===== src/rtl/mem_arbiter.sv =====
// mem_arbiter: round-robin arbiter and sequencer that shares one single-port
// word memory between instruction fetch (port 0, read-only) and load/store
// (port 1, read/write). One transaction is in flight at a time; the response
// is held until the owning requester takes it.
module mem_arbiter #(
    parameter int XLEN        = 32,
    parameter int BLOCK_BYTES = 4
) (
    input  logic                   clock,
    input  logic                   reset,
    input  logic                   p0_req_valid,
    output logic                   p0_req_ready,
    input  logic [XLEN-1:0]        p0_req_addr,
    output logic                   p0_resp_valid,
    input  logic                   p0_resp_ready,
    output logic [XLEN-1:0]        p0_resp_data,
    input  logic                   p1_req_valid,
    output logic                   p1_req_ready,
    input  logic [XLEN-1:0]        p1_req_addr,
    input  logic                   p1_req_wen,
    input  logic [BLOCK_BYTES-1:0] p1_req_wmask,
    input  logic [XLEN-1:0]        p1_req_wdata,
    output logic                   p1_resp_valid,
    input  logic                   p1_resp_ready,
    output logic [XLEN-1:0]        p1_resp_data,
    output logic                   mem_wen,
    output logic [XLEN-1:0]        mem_waddr,
    output logic [BLOCK_BYTES-1:0] mem_wmask,
    output logic [XLEN-1:0]        mem_wdata,
    output logic [XLEN-1:0]        mem_raddr,
    input  logic [XLEN-1:0]        mem_rdata
);

    typedef enum logic [1:0] {
        IDLE,
        ISSUE,
        RDATA,
        RESP
    } state_t;

    state_t                 state;
    state_t                 state_next;
    logic                   last_grant;
    logic                   owner;
    logic                   lat_wen;
    logic [XLEN-1:0]        lat_addr;
    logic [XLEN-1:0]        lat_wdata;
    logic [BLOCK_BYTES-1:0] lat_wmask;
    logic [XLEN-1:0]        resp_data;
    logic                   owner_resp_ready;

    // The latched request drives both memory address ports, so the read
    // address simply stays on the last word while idle or waiting.
    assign mem_raddr        = lat_addr;
    assign mem_waddr        = lat_addr;
    assign mem_wmask        = lat_wmask;
    assign mem_wdata        = lat_wdata;
    assign p0_resp_data     = resp_data;
    assign p1_resp_data     = resp_data;
    assign owner_resp_ready = owner ? p1_resp_ready : p0_resp_ready;

    // State register; reset abandons any transaction in flight
    always_ff @(posedge clock or posedge reset) begin
        if (reset) begin
            state <= IDLE;
        end else begin
            state <= state_next;
        end
    end

    // Arbitration, handshakes, write strobe and next-state selection
    always_comb begin
        state_next    = state;
        p0_req_ready  = 1'b0;
        p1_req_ready  = 1'b0;
        p0_resp_valid = 1'b0;
        p1_resp_valid = 1'b0;
        mem_wen       = 1'b0;
        case (state)
            IDLE: begin
                p0_req_ready = p0_req_valid && (!p1_req_valid || last_grant);
                p1_req_ready = p1_req_valid && (!p0_req_valid || !last_grant);
                if (p0_req_ready || p1_req_ready) begin
                    state_next = ISSUE;
                end
            end
            ISSUE: begin
                mem_wen    = lat_wen;
                state_next = lat_wen ? RESP : RDATA;
            end
            RDATA: begin
                state_next = RESP;
            end
            RESP: begin
                p0_resp_valid = !owner;
                p1_resp_valid = owner;
                if (owner_resp_ready) begin
                    state_next = IDLE;
                end
            end
            default: begin
                state_next = IDLE;
            end
        endcase
    end

    // Latch the winning request and remember who was served last
    always_ff @(posedge clock or posedge reset) begin
        if (reset) begin
            last_grant <= 1'b1;
            owner      <= 1'b0;
            lat_wen    <= 1'b0;
            lat_addr   <= '0;
            lat_wmask  <= '0;
            lat_wdata  <= '0;
        end else if (p0_req_ready) begin
            last_grant <= 1'b0;
            owner      <= 1'b0;
            lat_wen    <= 1'b0;
            lat_addr   <= p0_req_addr;
            lat_wmask  <= '0;
            lat_wdata  <= '0;
        end else if (p1_req_ready) begin
            last_grant <= 1'b1;
            owner      <= 1'b1;
            lat_wen    <= p1_req_wen;
            lat_addr   <= p1_req_addr;
            lat_wmask  <= p1_req_wmask;
            lat_wdata  <= p1_req_wdata;
        end
    end

    // Response buffer: zero for a write ack, memory data for a read
    always_ff @(posedge clock or posedge reset) begin
        if (reset) begin
            resp_data <= '0;
        end else if (state == ISSUE && lat_wen) begin
            resp_data <= '0;
        end else if (state == RDATA) begin
            resp_data <= mem_rdata;
        end
    end

endmodule


===== config.mk =====
export PLATFORM = asap7
export DESIGN_NAME = mem_arbiter
export DESIGN_NICKNAME = d
export VERILOG_FILES = /design/src/rtl/mem_arbiter.sv
export SDC_FILE = /design/constraint.sdc
export NUM_CORES = 1
export LEC_CHECK = 0
export ABC_AREA = 0
export ABC_CLOCK_PERIOD_IN_PS = 530
export BUFFER_PORTS_ARGS = -buffer_cell BUFx2_ASAP7_75t_R
export CAP_MARGIN = 10
export CELL_PAD_IN_SITES_DETAIL_PLACEMENT = 0
export CELL_PAD_IN_SITES_GLOBAL_PLACEMENT = 1
export CORE_MARGIN = 0.5
export CORE_UTILIZATION = 38
export CORNER = TC
export CTS_CLUSTER_SIZE = 14
export DETAILED_ROUTE_END_ITERATION = 6
export HOLD_SLACK_MARGIN = 3.0
export PLACE_DENSITY = 0.94
export SYNTH_ARGS = -nofsm -noshare
export SYNTH_HDL_FRONTEND = slang
export SYNTH_SLANG_ARGS = --single-unit

===== constraint.sdc =====
# times in ps, capacitances in fF
create_clock -name clock -period 530 [get_ports clock]
set_input_delay 79.5 -clock clock [delete_from_list [all_inputs] [get_ports clock]]
set_output_delay 79.5 -clock clock [all_outputs]
set_load 10 [all_outputs]

==> results of run 1 <==
## layout make-up
class	instances	area [µm²]
tap	110	3.208
sequential	105	39.80
fill	1127	111.9
tie	105	4.593
timing repair buffer	318	23.40
multi-input combinational	217	32.98
inverter	115	5.074
clock buffer	9	0.9185
clock inverter	6	1.050
## power by group
group          total (mW)  leakage (nW)  internal, mW  switching (mW)
sequential          0.411          17.4         0.373          0.0383
combinational        1.27          51.1         0.353           0.919
clock               0.126          1.85        0.0385          0.0874
total                1.81          70.3         0.765            1.04
## worst max-delay path, delay by kind of cell, from the launching register on
| kind | cells | cell delay, ps |
|---|---|---|
| buffers and inverters | 4 | 170 |
| and+or+nand+nor | 1 | 64 |
| DFF | 1 | 81 |
## metrics by stage
step	area, µm²	std cells	util	setup slack (ps)
5_1_grt	111.0	985	0.4980	38.36
2_1_floorplan	90.76	653	-	50.25
6_report	111.0	985	0.4980	54.73
3_3_place_gp	109.1	970	0.4892	138.8
4_1_cts	111.0	985	0.4980	55.50
3_5_place_dp	109.1	970	0.4892	136.9
## flip-flops by register name, indices dropped and copies added (netlist names)
name and flops:
p0_resp_data 32, state 2, owner 1, lat_wen 1
last_grant 1, mem_wdata 32, mem_wmask 4, mem_raddr 32
## placed cells by master (no fill, tap or decap), drive strengths merged, types with 2 or more instances in the layout
master     instances
AND2               6
AND4               2
AO21               3
AO22              67
AO31              30
AO32              32
AOI221             2
BUF              327
CKINVDC            2
DFFASRHQN        105
INV              119
OA21              33
OA211              2
OA31              30
OR3                2
TIEHI            105
## synthesized netlist by cell type
master and number:
OA211x2 2, BUFx3 9, OAI22x1 1, BUFx2 100
AND2x2 5, AND3x1 1, INVx1 114, AOI21x1 1
AND2x4 1, TIEHIx1 1, AO22x1 10, OA21x2 33
OR4x1 1, AO21x1 3, NOR2x1 1, BUFx6f 1
OR3x1 2, BUFx4f 1, AND4x1 2, INVx2 1
DFFASRHQNx1 105, AO31x2 30, OR2x2 1, OA31x2 30
AO32x1 32, OAI21x1 1, AOI221x1 2, NAND2x1 1
AO22x2 57
## final timing paths
kind / end / cells past startpoint / slack (ps) / from
setup / recovery: p0_req_ready / 5 / 55 / state[0]$_DFFE_PP0P_
min in group asynchronous: mem_wdata[4]$_DFFE_PP0P_ / 2 / 41 / reset
hold reg to reg: mem_raddr[1]$_DFFE_PP0P_ / 1 / 65 / mem_raddr[1]$_DFFE_PP0P_
hold / removal: mem_wdata[0]$_DFFE_PP0P_ / 2 / 23 / p1_req_wdata[0]
max in group asynchronous: p0_resp_data[20]$_DFFE_PP0P_ / 3 / 334 / reset
setup reg to reg: mem_raddr[23]$_DFFE_PP0P_ / 5 / 142 / state[1]$_DFFE_PP0P_
## cell families (layout without fill, tap and decap cells)
| group | Yosys count | in the layout | share of synthesized area |
|---|---|---|---|
| buffers and inverters | 226 | 448 | 0.1553 |
| AOI/OAI and AO/OA | 202 | 202 | 0.3661 |
| DFF | 105 | 105 | 0.4617 |
| and+or+nand+nor | 15 | 15 | 0.01640 |
| other | 1 | 105 | 0.0005074 |
## per-layer routing
layer  up-vias  wire length (µm)
M1        2370                 -
M2        3457               749
M3         543               873
M4         200               239
M5           0               184
M6           0                 0
M7           -                 0
==> results by group, run 1 <==
Status
  – Outcome: finished, final reports clean

Clocking
  – Number of buffers created by CTS: 9
  – Post-CTS Setup Bufs: 0
  – Sink Count: 105
  – Worst skew pair latency: 68 ps
  – Post-CTS Hold Buffers: 0
  – CTS root buffer: BUFx4
  – Gates resized, CTS repair: 0
  – Max H-tree Level: 3
  – Clock Pin Slew Worst Setup and Hold Paths: 33 ps
  – Clock tree buffer depth: 2
  – TritonCTS clock tree: done

Power and ir drop
  – Final Total Pwr: 1.809 mW
  – Leak: 70.30 nW
  – Maximum VDD drop: 5.566 mV
  – PwrDens: 16,300 nW/µm²

Global route
  – M2 Track Usage GR: 0.2156
  – GR Util M3: 0.1649
  – M4 Track Usage GR: 0.03665
  – Gr usage total: 0.09504
  – Largest net degree at the start of global routing: 72
  – GRT overflow: 0
  – First-pass GRT wire length: 3161 µm
  – Vias in the first global route: 6,334
  – Global route hottest layer: M2

Critical path
  – Setup CP Type: register to output pin
  – CP Launch Type: register
  – Max stage delay cell, worst path: DFFASRHQNx1
  – CP max FO: 34
  – CP required: 451 ps
  – CP Data Arrival Time: 396 ps
  – Crit end category: output pin
  – Critical path's largest stage delay: 81 ps
  – Crit-path cells: BUFx3, INVx2, OR4x1, INVx1, BUFx2

Floorplan
  – Core area: 222.9 µm²
  – Row Count: 55
  – Die W: 16.06 µm
  – DIE AREA: 258.0 µm²
  – Io pins: 308
  – Chip Height: 16.06 µm
  – Initial core utilization: 0.3867

Detailed routing
  – DR iter-0 viols: 131
  – Antenna viol nets, final: 0
  – WL final: 2047 µm
  – Vias per cell: 6.670
  – Routed len/inst: 2.078 µm
  – Length of the first detailed-routing pass in iterations: 4
  – Vias: 6,570
  – # DRC: 0

Timing
  – Slew Viols, Final: 0
  – Slew @ Worst Pin: 244.4 ps
  – Total negative slack: 0 ps
  – Fmax: 2104 MHz
  – RSZ-0062 raised after global routing: no
  – Layout Skew: 5.359 ps
  – Final setup viols: 0
  – Final Cycle Share: 0.8967
  – Rel. slew slack: 0.2363
  – Final hold violations: 0
  – Period minus WS final: 475.3 ps
  – Fin Hold WS: 23.12 ps

Layout
  – Area Overhead vs Synth: 28.78%
  – Ant diodes: 0
  – Share of cells above drive strength 1: 0.5646
  – Final #Nets: 1,010

Yosys
  – Netlist cell types: 29
  – Seq/Total Area, Yosys: 0.4617
  – Mapped Cells: 549
  – Top-area cell type share of the netlist area: 0.4617
  – Post-Syn Area per Cell: 0.1570 µm²
  – Cell taking the most area after synthesis: DFFASRHQNx1
  – Area contributors post-synth: DFFASRHQNx1, AO22x2, BUFx2, AO31x2, OA31x2
  – Yosys reg bits: 105
  – Synthesized area: 86.21 µm²
  – Synth warnings: 1

Run
  – Max-Cap Viols: 0

Min path
  – Worst Hold Class: primary input to register

Place
  – Dpl hpwl: 1466 µm
  – PortBufs: 307
  – Routability cong.: 0.5537
(Power assumes the default switching activity.)
==> run 2: changes to the inputs <==
--- a/config.mk
+++ b/config.mk
@@ -13,3 +13,2 @@
 export CELL_PAD_IN_SITES_GLOBAL_PLACEMENT = 1
-export CORE_MARGIN = 0.5
 export CORE_UTILIZATION = 38
@@ -20,2 +19,3 @@
 export PLACE_DENSITY = 0.94
+export SETUP_SLACK_MARGIN = 2.0
 export SYNTH_ARGS = -nofsm -noshare
==> constraint.sdc (replaced) <==
# times in ps, capacitances in fF
create_clock -name clock -period 530 [get_ports clock]
set_input_delay 0 -clock clock [delete_from_list [all_inputs] [get_ports clock]]
set_output_delay 0 -clock clock [all_outputs]
set_load 10 [all_outputs]
==> run 2 against run 1 <==
The flow now finishes with violations (hold timing); setup slack better by 85 ps; routed wire length is 38% higher; maximum frequency rose by 22%; sequential share of layout area decreased by 7.9 points; utilization increased by 14 points; clock-buffer cell count unchanged; combinational power up 17%; non-clock buffer count is 432 higher; sequential power is essentially flat; die area increased by 13%; final area increased by 28%; sequential cell count unchanged; largest power group unchanged.
==> results by group, run 2 (synthesis gave the netlist of run 1 again) <==
Timing
  – RSZ-0062 raised after global routing: no
  – Slew Viols, Final: 0
  – Period minus WS final: 390.2 ps
  – Slew @ Worst Pin: 226.4 ps
  – Final setup viols: 0
  – Layout Skew: 5.023 ps
  – Worst setup margin: 139.8 ps
  – Fmax: 2563 MHz
  – Final Cycle Share: 0.7362
  – Fin Hold WS: -16.30 ps
  – Total negative slack: 0 ps
  – Final hold violations: 20
  – Rel. slew slack: 0.2926

Clocking
  – Max H-tree Level: 3
  – Clock Pin Slew Worst Setup and Hold Paths: 35 ps
  – Number of buffers created by CTS: 9
  – Post-CTS Setup Bufs: 0
  – CTS root buffer: BUFx4
  – Clock tree buffer depth: 2
  – Sink Count: 105
  – Worst skew pair latency: 68 ps
  – TritonCTS clock tree: done

Place
  – DP Area: 108.8 µm²
  – Pre-CTS WS: 185.1 ps
  – Dpl hpwl: 1605 µm
  – Routability cong.: 0.5562
  – PortBufs: 307
  – Placed Cells: 967

Floorplan
  – Chip Height: 17.06 µm
  – Row Count: 55
  – Initial core utilization: 0.3867
  – Io pins: 308
  – Die W: 17.06 µm
  – Core area: 222.9 µm²
  – DIE AREA: 291.1 µm²

Detailed routing
  – # DRC: 0
  – Vias: 8,863
  – Routed len/inst: 1.987 µm
  – DR iter-0 viols: 129
  – Antenna viol nets, final: 0
  – Vias per cell: 6.250
  – WL final: 2818 µm
  – Length of the first detailed-routing pass in iterations: 4

Critical path
  – CP Launch Type: register
  – CP required: 530 ps
  – CP max FO: 37
  – Critical R2R Launch: state[0]$_DFFE_PP0P_
  – Setup CP Type: register to output pin
  – CP Data Arrival Time: 390 ps
  – Worst Setup SP: state[1]$_DFFE_PP0P_
  – Crit end category: output pin

Global route
  – GRT overflow: 0
  – Vias in the first global route: 7,347
  – Largest net degree at the start of global routing: 71
  – Gr usage total: 0.09906
  – First-pass GRT wire length: 3663 µm

Power and ir drop
  – PwrDens: 14,190 nW/µm²
  – Leak: 101.0 nW
  – Maximum VDD drop: 5.560 mV

Layout
  – Area Overhead vs Synth: 65.16%
  – Share of cells above drive strength 1: 0.7087
  – Most frequent cells in the layout: BUFx2, INVx1, DFFASRHQNx1, TIEHIx1, AO22x2
  – Final #Nets: 1,442
  – Post-route non-filler standard cell count: 1,418
  – Ant diodes: 0
  – Commonest non-fill, non-tap cell in the layout: BUFx2
  – Final instance area: 142.4 µm²

Status
  – Outcome: complete, but fails checks
  – Failing checks: hold timing

Min path
  – Worst Hold Class: primary input to register
  – Min-delay src: p0_req_addr[30]

Run
  – Max-Cap Viols: 0
## run 2: cell types whose count changed in the layout (fill, tap and decap cells not counted), sizes merged
| cell | change |
|---|---|
| BUF | +432 |
| INV | +2 |
| CKINVDC | -1 |
## run 2: power by group
part	switching, mW	leakage (nW)	internal, mW
Clock	0.0915	2.04	0.0399
Sequential	0.0375	17.4	0.373
Combinational	0.990	81.6	0.489
## run 2: area by class of cell
cell class | instances | area, µm²
tap | 110 | 3.208
inverter | 115 | 5.074
fill | 964 | 80.54
clock inverter | 7 | 0.9623
sequential | 105 | 39.80
clock buffer | 9 | 0.9185
multi-input combinational | 217 | 32.98
tie | 105 | 4.593
timing repair buffer | 750 | 54.85
## run 2: per-layer routing
metal / wire (µm) / track usage / up-vias
M7: 0 / 0 / -
M6: 0 / 0 / 2
M5: 212 / 0.05463 / 4
M4: 371 / 0.04835 / 226
M3: 1430 / 0.1943 / 783
M2: 804 / 0.1923 / 4613
M1: - / - / 3235
## run 2: worst paths after layout
kind                                                end  slack (ps)  depth (start not counted)
max                                             mem_wen         140                          5
max reg2reg                    mem_wdata[8]$_DFFE_PP0P_         145                          5
min in group asynchronous  p0_resp_data[31]$_DFFE_PP0P_           1                          4
min                           mem_raddr[30]$_DFFE_PP0P_         -16                          4
min reg2reg                           owner$_DFFE_PP0P_          81                          2
max in group asynchronous      mem_wmask[1]$_DFFE_PP0P_         382                          5
## run 2: timing repair
item | 4_1_cts | 5_1_grt
hold endpoints to repair | 171 | 171
gates resized for setup | 0 | 0
hold buffers | 198 | 237
## run 2: per-stage QoR
| step | util | total power [mW] |
|---|---|---|
| after CTS | 0.5612 | 1.928 |
| final | 0.6387 | 2.021 |
| after global routing | 0.6387 | 2.068 |
| after floorplan | - | 1.522 |
| after global placement | 0.4880 | 1.691 |
| after detailed placement | 0.4880 | 1.699 |
## run 2: critical path, stage by stage (launching register included)
cell,delay (ps)
DFFASRHQNx1,67
BUFx3,48
INVx1,24
OR3x1,101
INVx1,27
BUFx2,43
==> run 3: changes to the inputs <==
ABC_CLOCK_PERIOD_IN_PS = 340   (was 530)
CORE_UTILIZATION = 34   (was 38)
PLACE_DENSITY = 0.89   (was 0.94)
clock period = 340 ps   (was 530 ps; I/O delays follow)
==> run 3 against run 2 <==
The flow still finishes with violations (hold timing); utilization shrank 5.8 points; clock skew grew 0.73 ps; via count is 0.23% higher; first-iteration DRC count is 19% lower; power up 57%; non-clock buffer count grew 13; largest cell class unchanged; sequential power rose by 56%.
==> results by group, run 3 (synthesis gave the netlist of run 1 again) <==
Run
  – Max-Cap Viols: 0

Clocking
  – Post-CTS Setup Bufs: 0
  – Worst skew pair latency: 69 ps
  – Sink Count: 105
  – Max H-tree Level: 3
  – Number of buffers created by CTS: 9
  – TritonCTS clock tree: done
  – CTS root buffer: BUFx4
  – Gates resized, CTS repair: 0
  – Clock tree buffer depth: 2
  – Clock Pin Slew Worst Setup and Hold Paths: 34 ps

Detailed routing
  – Vias: 8,883
  – WL final: 2864 µm
  – Length of the first detailed-routing pass in iterations: 4
  – # DRC: 0
  – Antenna viol nets, final: 0
  – Vias per cell: 6.177
  – DR iter-0 viols: 105
  – Routed len/inst: 1.992 µm

Timing
  – Fin Hold WS: -17.00 ps
  – Final Cycle Share: 0.9599
  – Slew Viols, Final: 0
  – Layout Skew: 5.752 ps
  – Fmax: 3064 MHz
  – Rel. slew slack: 0.5144
  – Total negative slack: 0 ps
  – Final setup viols: 0
  – RSZ-0062 raised after global routing: no
  – Slew @ Worst Pin: 155.4 ps
  – Final hold violations: 18
  – Period minus WS final: 326.4 ps

Floorplan
  – Initial core utilization: 0.3468
  – Row Count: 58
  – Chip Height: 17.92 µm
  – Core area: 248.6 µm²
  – DIE AREA: 321.2 µm²
  – Io pins: 308
  – Die W: 17.92 µm

Min path
  – WHS Endpoint: mem_raddr[31]$_DFFE_PP0P_
  – Min-delay src: p0_req_addr[31]
  – Worst Hold Class: primary input to register
  – Hold Path Depth: 4

Global route
  – First-pass GRT wire length: 3825 µm
  – Global route hottest layer: M2
  – GR Util M3: 0.1841
  – M2 Track Usage GR: 0.1866
  – Gr usage total: 0.09286
  – Vias in the first global route: 7,541
  – GRT overflow: 0
  – M4 Track Usage GR: 0.03798
  – Largest net degree at the start of global routing: 72

Status
  – Outcome: complete, but fails checks
  – Failing checks: hold timing

Critical path
  – CP max FO: 13
  – CP Launch Type: register
  – R2R depth: 6
  – Max stage delay cell, worst path: DFFASRHQNx1
  – CP Data Arrival Time: 326 ps
  – Buf+Inv Stages, Crit Path: 2
  – Setup CP Type: register to output pin
  – R2r setup slk: 29 ps
  – Critical path's largest stage delay: 83 ps
  – CP required: 340 ps
  – Crit end category: output pin
  – Crit-path cells: AND2x2, OR4x1, INVx1, BUFx2
  – Critical R2R Launch: state[0]$_DFFE_PP0P_
  – CP top delay family: simple AND/OR/NAND/NOR gates
  – Reg2Reg Capture Point: mem_raddr[7]$_DFFE_PP0P_

Layout
  – Ant diodes: 0
  – Area Overhead vs Synth: 67.39%
  – Share of cells above drive strength 1: 0.7118
  – Commonest non-fill, non-tap cell in the layout: BUFx2
  – FF/Latch Area: 39.80 µm²
  – Multi-input gate area: 33.10 µm²
  – Final #Nets: 1,456
  – Final instance area: 144.3 µm²
  – Most frequent cells in the layout: BUFx2, INVx1, DFFASRHQNx1, TIEHIx1, AO22x2
  – Final core utilization: 0.5805
  – Filler Cell Count: 1,064

Place
  – Routability cong.: 0.5528
  – Dpl hpwl: 1666 µm
  – PortBufs: 307
  – DP Area: 109.6 µm²

Power and ir drop
  – Maximum VDD drop: 8.685 mV
  – PwrDens: 21,970 nW/µm²
  – Final Total Pwr: 3.170 mW
  – Leak: 102.7 nW
==> run 3: metal layers <==
metal	vias to the layer above	routed length, µm
M3	750	1471
M7	-	0
M1	3266	-
M4	228	321
M2	4639	854
M5	0	216
M6	0	0
==> run 3: worst max-delay path by stage <==
stage | from | endpoint | slack, ps | cells past startpoint
finish | last_grant$_DFFE_PP1P_ | p0_req_ready | 14 | 4
CTS | last_grant$_DFFE_PP1P_ | p0_req_ready | 13 | 4
floorplan | state[1]$_DFFE_PP0P_ | mem_wdata[0]$_DFFE_PP0P_ | 112 | 5
global placement | state[0]$_DFFE_PP0P_ | mem_wdata[30]$_DFFE_PP0P_ | 81 | 3
detailed placement | state[0]$_DFFE_PP0P_ | mem_raddr[8]$_DFFE_PP0P_ | 78 | 4
global route | last_grant$_DFFE_PP1P_ | p0_req_ready | 3 | 4
==> run 3: through the flow <==
step                setup WS [ps]  hold slack, ps  cells
finish                      13.64          -17.00   1438
global route                2.978          -20.82   1438
CTS                         13.14          -50.00   1197
detailed placement          78.45           23.13    979
global placement            81.29           22.91    979
floorplan                   111.8           6.378    653
==> run 3: timing repair <==
action / CTS / global route
setup endpoints to repair: 1 / 0
hold buffers: 201 / 241
hold endpoints to repair: 138 / 138
==> run 3: area by class of cell <==
class / instances / area share
timing repair buffer: 763 / 0.3877
sequential: 105 / 0.2758
multi-input combinational: 218 / 0.2293
inverter: 115 / 0.03516
tie: 105 / 0.03182
tap: 116 / 0.02344
clock inverter: 6 / 0.008992
clock buffer: 10 / 0.007779
==> run 3: worst reg2reg max path, delay by kind of cell, from the launching register on <==
kind,cells,stage delay [ps]
simple gates,1,35
buf+inv,3,99
flops,1,82
compound gates,2,80
==> run 3: where the power goes <==
part	switching, mW	internal, mW
Sequential	0.0597	0.582
Clock	0.142	0.0733
Combinational	1.54	0.771
Total	1.74	1.43
